--- config.mk ---
export PLATFORM = ihp-sg13g2
export DESIGN_NAME = piso_framer
export DESIGN_NICKNAME = d
export VERILOG_FILES = /design/src/rtl/piso_framer_pkg.sv /design/src/rtl/piso_framer_bit_timer.sv /design/src/rtl/piso_framer.sv
export SDC_FILE = /design/constraint.sdc
export NUM_CORES = 1
export LEC_CHECK = 0
export ABC_CLOCK_PERIOD_IN_PS = 2500
export BUFFER_PORTS_ARGS = -buffer_cell sg13g2_buf_2
export CAP_MARGIN = 20
export CELL_PAD_IN_SITES_DETAIL_PLACEMENT = 1
export CELL_PAD_IN_SITES_GLOBAL_PLACEMENT = 1
export CORE_AREA = 20 20 83 86
export DETAILED_ROUTE_END_ITERATION = 10
export DIE_AREA = 0 0 103 106
export PLACE_DENSITY = 0.81
export SKIP_LAST_GASP = 1
export SLEW_MARGIN = 20
export SYNTH_ARGS = -nofsm -noshare
export SYNTH_HDL_FRONTEND = slang
export SYNTH_HIERARCHICAL = 1
export SYNTH_SLANG_ARGS = --single-unit
--- constraint.sdc ---
create_clock -name clk -period 2.5 [get_ports clk]
set_clock_uncertainty 0.1 [all_clocks]
set_input_delay 0.25 -clock clk [delete_from_list [all_inputs] [get_ports clk]]
set_output_delay 0.25 -clock clk [all_outputs]
set_load 0.005 [all_outputs]
--- src/rtl/piso_framer_pkg.sv ---
// Serial-line definitions shared by the PISO framer and the downstream SISO receiver.
package piso_framer_pkg;

    typedef enum logic [2:0] {
        ST_IDLE   = 3'd0,
        ST_START  = 3'd1,
        ST_DATA   = 3'd2,
        ST_PARITY = 3'd3,
        ST_STOP   = 3'd4
    } state_t;

    localparam logic LINE_IDLE = 1'b1;
    localparam logic START_LVL = 1'b0;
    localparam logic STOP_LVL  = 1'b1;

endpackage

--- src/rtl/piso_framer_bit_timer.sv ---
// Bit-period timer: tick marks the last clock cycle of each serial bit period.
module bit_timer
    import piso_framer_pkg::*;
#(
    parameter int unsigned BIT_CYCLES = 1
) (
    input  logic clk,
    input  logic clr_n,
    input  logic clear,
    output logic tick
);

    localparam int unsigned   CW   = $clog2(BIT_CYCLES + 1);
    localparam logic [CW-1:0] LAST = CW'(BIT_CYCLES - 1);

    logic [CW-1:0] r_cnt;

    always_ff @(posedge clk or negedge clr_n) begin
        if (!clr_n) begin
            r_cnt <= '0;
        end else if (clear || tick) begin
            r_cnt <= '0;
        end else begin
            r_cnt <= r_cnt + 1'b1;
        end
    end

    always_comb begin
        tick = (r_cnt == LAST);
    end

endmodule

--- src/rtl/piso_framer.sv ---
// Parallel-load serial framer: start bit, data LSB-first, optional parity, stop bit.
module piso_framer
    import piso_framer_pkg::*;
#(
    parameter int unsigned WIDTH      = 8,
    parameter int unsigned PARITY_EN  = 1,
    parameter int unsigned PARITY_ODD = 0,
    parameter int unsigned BIT_CYCLES = 1
) (
    input  logic             clk,
    input  logic             clr_n,
    input  logic [WIDTH-1:0] load_data,
    input  logic             load_valid,
    output logic             load_ready,
    output logic             data_out,
    output logic             busy,
    output logic             frame_done
);

    localparam int unsigned   BW       = $clog2(WIDTH + 1);
    localparam logic [BW-1:0] LAST_BIT = BW'(WIDTH - 1);
    localparam logic          ODD      = (PARITY_ODD != 0);

    state_t           r_state;
    state_t           w_next;
    logic [WIDTH-1:0] r_shift;
    logic [BW-1:0]    r_bit_cnt;
    logic             r_parity;
    logic             r_alive;
    logic             w_tick;
    logic             w_xfer;
    logic             w_clear;

    bit_timer #(
        .BIT_CYCLES(BIT_CYCLES)
    ) u_timer (
        .clk   (clk),
        .clr_n (clr_n),
        .clear (w_clear),
        .tick  (w_tick)
    );

    // Ready is decoded from state only; r_alive holds it low until the first edge after reset.
    always_comb begin
        load_ready = 1'b0;
        if (r_state == ST_IDLE) begin
            load_ready = r_alive;
        end else if (r_state == ST_STOP) begin
            load_ready = w_tick;
        end
    end

    always_comb begin
        w_xfer  = load_valid && load_ready;
        w_clear = (w_next != r_state) || (r_state == ST_IDLE);
    end

    always_ff @(posedge clk or negedge clr_n) begin
        if (!clr_n) begin
            r_state <= ST_IDLE;
        end else begin
            r_state <= w_next;
        end
    end

    always_comb begin
        w_next     = r_state;
        data_out   = LINE_IDLE;
        busy       = 1'b1;
        frame_done = 1'b0;
        case (r_state)
            ST_IDLE: begin
                busy = 1'b0;
                if (w_xfer) w_next = ST_START;
            end
            ST_START: begin
                data_out = START_LVL;
                if (w_tick) w_next = ST_DATA;
            end
            ST_DATA: begin
                data_out = r_shift[0];
                if (w_tick && (r_bit_cnt == LAST_BIT)) begin
                    w_next = (PARITY_EN != 0) ? ST_PARITY : ST_STOP;
                end
            end
            ST_PARITY: begin
                data_out = r_parity;
                if (w_tick) w_next = ST_STOP;
            end
            ST_STOP: begin
                data_out = STOP_LVL;
                if (w_tick) begin
                    frame_done = 1'b1;
                    w_next     = w_xfer ? ST_START : ST_IDLE;
                end
            end
            default: begin
                busy   = 1'b0;
                w_next = ST_IDLE;
            end
        endcase
    end

    always_ff @(posedge clk or negedge clr_n) begin
        if (!clr_n) begin
            r_shift   <= '0;
            r_parity  <= 1'b0;
            r_bit_cnt <= '0;
            r_alive   <= 1'b0;
        end else begin
            r_alive <= 1'b1;
            if (w_xfer) begin
                r_shift  <= load_data;
                r_parity <= (^load_data) ^ ODD;
            end else if ((r_state == ST_DATA) && w_tick) begin
                r_shift <= r_shift >> 1;
            end
            if (w_next != r_state) begin
                r_bit_cnt <= '0;
            end else if ((r_state == ST_DATA) && w_tick) begin
                r_bit_cnt <= r_bit_cnt + 1'b1;
            end
        end
    end

endmodule

-- After elaboration in Yosys (flattened, before gate mapping)
Cells that the tools add are included.
- bits in registers: 18
- input bits: 11
- logic and storage cells: 43
- add/subtract/negate cells: 2
- eq/ne operators: 6
- muxes and demuxes: 18
- bitwise logic cells: 1
- reduce and logical (&&, ||, !) cells: 10
- operators with widths (kind ; number):
    2-to-1 mux 8 bit ; 2
    2-to-1 mux 3 bit ; 5
    case mux 3 bit (5 select lines) ; 1
    2-to-1 mux 4 bit ; 2
    XOR reduction 8 bit ; 1
    2-to-1 mux 1 bit ; 7
    equality test 3 x 2 -> 1 bit (second input constant) ; 2
    adder 4 x 1 -> 4 bit (second input constant) ; 1
    equality test 4 x 3 -> 1 bit (second input constant) ; 1
    nonzero test 2 bit ; 2
    OR reduction 4 bit ; 1
    equality test 3 x 1 -> 1 bit (second input constant) ; 1
    equality test 3 bit (second input constant) ; 1
    logical AND 1 bit ; 3
    logical NOT 3 bit ; 1
    != test 3 bit ; 1
    case mux 1 bit (3 select lines) ; 1
    logical OR 1 bit ; 2
    adder 1 bit (second input constant) ; 1
    inverter 1 bit ; 1

-- Logic depth before layout (Yosys ltp)
Gate-level depths: netlist of run 1.
- depth in word-level cells: 11
- depth in mapped cells: 6
- gate-level depth less buffers: 4

-- Hierarchy
Netlist of run 1, hierarchy kept.
- by module, submodules not included (module ; instances ; cells each ; area each (sq um) ; seq. area each (sq um)):
    piso_framer ; 1 ; 96 ; 1761.6 ; 832.8
    bit_timer ; 1 ; 2 ; 14.5 ; 0.0

-- Worst setup path after synthesis of run 1
Ideal clock, no wire load.
- path type: register to register
- from: register r_state[2]
- to: register r_shift[2]
- arrival time: 0.800 ns
- slack: 1.482 ns
- cell stages (with the launch flop): 6
- cell sequence: dfrbpq_1 -> buf_16 -> mux2_2 -> nand3_1 -> buf_4 -> mux2_1
- cells in the longest elaborated chain, start to end: 5
- elaborated cells between the ends (all ways): 9
- RTL lines (what ; line ; source):
    start: declaration ; piso_framer.sv:24 ; state_t r_state;
    start signal: assignment ; piso_framer.sv:62 ; r_state <= w_next;
    equality test 3 bit ; piso_framer.sv:48 ; end else if (r_state == ST_STOP) begin
    2-to-1 mux 1 bit ; piso_framer.sv:48 ;
    2-to-1 mux 1 bit ; piso_framer.sv:46 ; if (r_state == ST_IDLE) begin
    logical AND 1 bit ; piso_framer.sv:54 ; w_xfer = load_valid && load_ready;
    2-to-1 mux 8 bit / nonzero test 2 bit (equally long branches) ; - ;
    end signal: assignment ; piso_framer.sv:113 ; r_shift <= load_data;
    end signal: assignment ; piso_framer.sv:116 ; r_shift <= r_shift >> 1;
    end: declaration ; piso_framer.sv:26 ; logic [WIDTH-1:0] r_shift;
Several ways; a longest one is shown, not always the timed one.
A chain may end at the register's enable or synchronous reset.

-- Worst setup path in the final report of run 1
- from: register r_state[0]
- to: register r_shift[1]
The elaborated chain is that of the path after synthesis.

==> results of run 1 <==
## metrics by stage
step / std cells / utilization / instance area (µm²)
2_1_floorplan: 94 / - / 1740
3_3_place_gp: 107 / 0.478 / 1800
3_5_place_dp: 107 / 0.478 / 1800
4_1_cts: 115 / 0.494 / 1870
5_1_grt: 115 / 0.494 / 1870
6_report: 115 / 0.494 / 1870
## where the power goes
group	total, mW	switching, mW	internal (mW)
Clock	0.109	0.0651	0.0433
Combinational	0.266	0.120	0.145
Sequential	0.542	0.0429	0.499
Total	0.916	0.228	0.687
## cell type report
class	instances	share of cell area
Clock inverter	3	0.00875
Multi-Input combinational cell	68	0.423
Sequential cell	17	0.446
Clock buffer	5	0.0243
Inverter	2	0.00584
Timing Repair Buffer	18	0.0837
Tie cell	2	0.00778
## per-layer routing
metal	global-route usage	vias to the layer above	wire, µm
Metal5	0	-	0
Metal4	0	0	17
Metal3	0.0671	6	1340
Metal2	0.112	295	1580
Metal1	-	369	-
## path summary, 6_finish.rpt
check / from / endpoint / depth (start not counted)
worst min register to register: r_bit_cnt[3] / r_bit_cnt[3] / 2
min in group clk: load_data[7] / r_shift[7] / 3
max in group asynchronous: clr_n / r_state[1] / 2
worst max register to register: r_state[0] / r_shift[1] / 5
worst max-delay path: r_state[0] / r_shift[1] / 5
worst min-delay path: clr_n / r_shift[5] / 1
## state kept, by name, indices dropped and copies added, names as in the netlist
register   cells
r_bit_cnt      4
r_shift        8
r_parity       1
r_alive        1
r_state        3
## cell usage in the layout (no fill, tap or decap), types with 3 or more instances in the layout
master	n
a22oi_1	3
nand2_1	6
mux2_1	10
nor2_1	5
and2_1	4
buf_2	19
buf_1	4
nand3_1	8
xnor2_1	9
inv_1	5
xor2_1	3
dfrbpq_1	17
o21ai_1	4
==> results.json, run 1 <==
{
  "outcome": "completed",
  "required_ps": 2480,
  "setup_slack_ps": 1210,
  "num_rows": 16,
  "tapCellCount": 0,
  "fmax_ghz": 0.774,
  "syn-num-nets": 105,
  "wl_per_cell_um": 25.6,
  "drv_cap": 0,
  "fin_crit_ps": 1290,
  "h-tree-depth": 2,
  "finalNetCount": 125,
  "drtAntennaViolNets": 0,
  "cts_root_buffer": "buf_2",
  "cts-resized-gates": 0,
  "drt_iter0_markers": 42,
  "gp_congestion": 0.495,
  "finalMaxSlewViolations": 0,
  "clkTransAtPathRegs_ps": 60,
  "endpoint_kind": "flip-flop",
  "portBuffers": 14,
  "grt_first_pass_wirelength_mm": 4.93,
  "preCtsSetupSlack_ps": 1250,
  "final_layout_size_suffix_gt1_frac": 0.209,
  "crit_family": "buffers and inverters",
  "timing.setup.tns_ps": 0,
  "syn_area_um2": 1740,
  "path_cells": "buf_1, nor2_2, nand3_1, buf_1, mux2_1",
  "cts_setup_buffers": 0,
  "grt_use_total": 0.0432,
  "syn2layout_area_growth_pct": 7.31,
  "diodes": 0,
  "setup-violations-final": 0,
  "ys.warnings.count": 4,
  "grt_antenna_before_repair": 0,
  "drv_fanout": 0,
  "insertion_delay_ps": 200,
  "dieWidth_um": 103,
  "register_area_um2": 833,
  "fillerInstances": 258,
  "critPathMaxStageDelay_ps": 220,
  "numCtsBuffers": 5,
  "synthCells": 94,
  "critPathLaunchType": "flip-flop",
  "drc": 0,
  "multi_input_area_um2": 789,
  "rrSetupSlack_ps": 1210,
  "tightestPinTransition_ps": 220,
  "cts.path.max_buffers": 2,
  "start_util": 0.461,
  "grt_overflow": 0,
  "period_share": 0.517,
  "whs_ps": 138,
  "clock_sinks": 17,
  "hold_viol": 0,
  "vias": 670,
  "cts_hold_buffers": 0,
  "grt_max_degree": 9,
  "ioPinCount": 15,
  "wl_mm": 2.94,
  "core-area_um2": 3770,
  "cts_tree": "built",
  "min_path_type": "in -> async",
  "peakVddDrop_mv": 5.36,
  "vias_per_cell": 5.83,
  "rsz0062_at_grt": "no",
  "firstDrtPassIters": 2,
  "die_area_um2": 10900,
  "die_height_um": 106,
  "leakage_nw": 120,
  "power.density_nw_per_um2": 491,
  "crit_type": "reg -> reg",
  "power_mw": 0.916,
  "worstPathArrival_ps": 1270,
  "grt_pass1_vias": 772,
  "critPathMaxFanout": 8,
  "path_buf_inv": 2,
  "timing.slew.headroom": 0.912,
  "cp_slowest_cell": "buf_1",
  "synth_area_per_cell_um2": 18.5,
  "dp_hpwl_mm": 2.34,
  "cp_common_cell": "buf_1"
}
(Power assumes the default switching activity.)
==> run 2: changes to the inputs <==
--- a/config.mk
+++ b/config.mk
@@ -5,15 +5,16 @@
 export SDC_FILE = /design/constraint.sdc
 export NUM_CORES = 1
 export LEC_CHECK = 0
-export ABC_CLOCK_PERIOD_IN_PS = 2500
+export ABC_AREA = 1
+export ABC_CLOCK_PERIOD_IN_PS = 1100
 export BUFFER_PORTS_ARGS = -buffer_cell sg13g2_buf_2
 export CAP_MARGIN = 20
 export CELL_PAD_IN_SITES_DETAIL_PLACEMENT = 1
 export CELL_PAD_IN_SITES_GLOBAL_PLACEMENT = 1
-export CORE_AREA = 20 20 83 86
+export CORE_MARGIN = 20
+export CORE_UTILIZATION = 40
 export DETAILED_ROUTE_END_ITERATION = 10
-export DIE_AREA = 0 0 103 106
-export PLACE_DENSITY = 0.81
+export PLACE_DENSITY = 0.77
 export SKIP_LAST_GASP = 1
 export SLEW_MARGIN = 20
 export SYNTH_ARGS = -nofsm -noshare
==> constraint.sdc (replaced) <==
create_clock -name clk -period 1.1 [get_ports clk]
set_clock_uncertainty 0.1 [all_clocks]
set_input_delay 0.11 -clock clk [delete_from_list [all_inputs] [get_ports clk]]
set_output_delay 0.11 -clock clk [all_outputs]
set_load 0.005 [all_outputs]
==> run 2 against run 1 <==
  * Count of clock-buffer cells in the layout is the same
  * Setup slack lost 1200 ps
  * Highest routed layer unchanged
  * Combinational power grew to 3.0 times the previous value
==> results.json, run 2 <==
{
  "leakage_nw": 105,
  "use_metal3": 0.0608,
  "die_area_um2": 11100,
  "rsz0062_at_grt": "yes",
  "register_area_um2": 838,
  "grt_first_pass_wirelength_mm": 5.19,
  "cts_tree": "built",
  "period_share": 0.984,
  "instances_no_fill": 155,
  "critPathMaxStageDelay_ps": 220,
  "clock_sinks": 17,
  "gp_congestion": 0.489,
  "numCtsBuffers": 5,
  "tightestPinTransition_ps": 154,
  "peakVddDrop_mv": 6.09,
  "critPathLaunchType": "flip-flop",
  "grt_max_degree": 9,
  "use_metal2": 0.127,
  "ioPinCount": 15,
  "required_ps": 890,
  "outcome": "completed",
  "drtAntennaViolNets": 0,
  "largest_reg_flops": 8,
  "grt_use_total": 0.0446,
  "fillerInstances": 280,
  "final_layout_size_suffix_gt1_frac": 0.284,
  "vias_per_cell": 5.77,
  "fmax_ghz": 0.924,
  "power_mw": 2.31,
  "clkTransAtPathRegs_ps": 60,
  "grt_use_metal4": 0,
  "drv_cap": 0,
  "cp_common_cell": "buf_1",
  "synth_area_per_cell_um2": 15.8,
  "grt_overflow": 0,
  "syn2layout_area_growth_pct": 27.0,
  "top_regs": "r_shift x8, r_bit_cnt x4, r_state x3",
  "firstDrtPassIters": 4,
  "grt_pass1_vias": 820,
  "fin_crit_ps": 1080,
  "busiest_layer": "Metal2",
  "crit_family": "buffers and inverters",
  "drv_fanout": 0,
  "mostFrequentLayoutCells": "21 x buf_2, 17 x buf_1, 16 x a21oi_1, 14 x dfrbpq_1",
  "cp_slowest_cell": "dfrbpq_2",
  "min_path_type": "in -> async",
  "portBuffers": 14,
  "timing.slew.headroom": 0.939,
  "path_buf_inv": 3,
  "num_rows": 16,
  "insertion_delay_ps": 190,
  "ys.warnings.count": 4,
  "dp_cells": 126,
  "critPathMaxFanout": 4,
  "cts_root_buffer": "buf_2",
  "cts.path.max_buffers": 2,
  "synthCells": 108,
  "worstPathArrival_ps": 870,
  "finalNetCount": 165,
  "diodes": 0,
  "setup-violations-final": 0,
  "h-tree-depth": 2,
  "wl_per_cell_um": 24.2,
  "hold_viol": 0,
  "multi_input_area_um2": 791,
  "syn-num-nets": 119,
  "drt_iter0_markers": 63,
  "die_height_um": 105,
  "vias": 894,
  "start_util": 0.436,
  "path_cells": "buf_1, buf_1, o21ai_1, nand2_1, buf_2",
  "final_util": 0.554,
  "dp_hpwl_mm": 2.35,
  "power.density_nw_per_um2": 1060,
  "preCtsSetupSlack_ps": 15.5,
  "core-area_um2": 3920,
  "syn_area_um2": 1710,
  "top_register": "r_shift",
  "finalMaxSlewViolations": 0,
  "tapCellCount": 0,
  "final_common_cell": "buf_2",
  "crit_type": "reg -> out",
  "setup_slack_ps": 17.5,
  "endpoint_kind": "primary output",
  "grt_antenna_before_repair": 0,
  "wl_mm": 3.75,
  "drc": 0,
  "dieWidth_um": 105
}
[run 2: cell type report]
cell class / instances / share of cell area
tie cells: 2 / 0.00669
clock inverters: 3 / 0.00753
flip-flops and latches: 17 / 0.386
repair buffers: 42 / 0.193
inverters: 6 / 0.0209
multi-input cells: 80 / 0.365
clock buffers: 5 / 0.0209
[run 2: layer usage]
metal	share of wire	wire length, µm
Metal4	0.059	223
Metal2	0.57	2150
Metal5	0	0
Metal3	0.37	1370
[run 2: report_power, final]
part	internal [mW]	switching, mW
registers	1.17	0.0933
clock network	0.0987	0.151
logic	0.376	0.422
total	1.64	0.667
[run 2: worst reg2reg max path, delay by kind of cell, from the launching register on]
kind | cells | stage delay (ps)
and+or+nand+nor | 6 | 410
DFF | 1 | 240
AOI/OAI and AO/OA | 1 | 160
buffers and inverters | 1 | 40
[run 2: final timing paths]
kind / start / endpoint / slack (ps) / cells after the start
max in group asynchronous: clr_n / r_shift[7] / 650 / 2
min in group clk: load_data[0] / r_shift[0] / 30 / 3
min: clr_n / r_shift[2] / 30 / 1
max: r_state[0] / busy / 20 / 5
max reg2reg: r_state[2] / r_bit_cnt[3] / 30 / 8
min reg2reg: r_shift[7] / r_shift[7] / 210 / 2
[run 2: repair_timing]
action / 4_1_cts / 5_1_grt
hold buffers: 5 / 1
pin swaps: 1 / 4
cloned: 0 / 0
gates resized for setup: 2 / 11
endpoints found under the setup margin: 5 / 14
setup buffers: 1 / 14
hold endpoints to repair: 5 / 1
[run 2: through the flow]
step	TNS [ps]	hold slack (ps)	cell area [µm²]
after floorplan	0	107	1710
after global placement	0	185	1840
after detailed placement	0	199	1840
after CTS	-1.87	0.931	2000
after global routing	-210	2.28	2170
final	0	30.4	2170
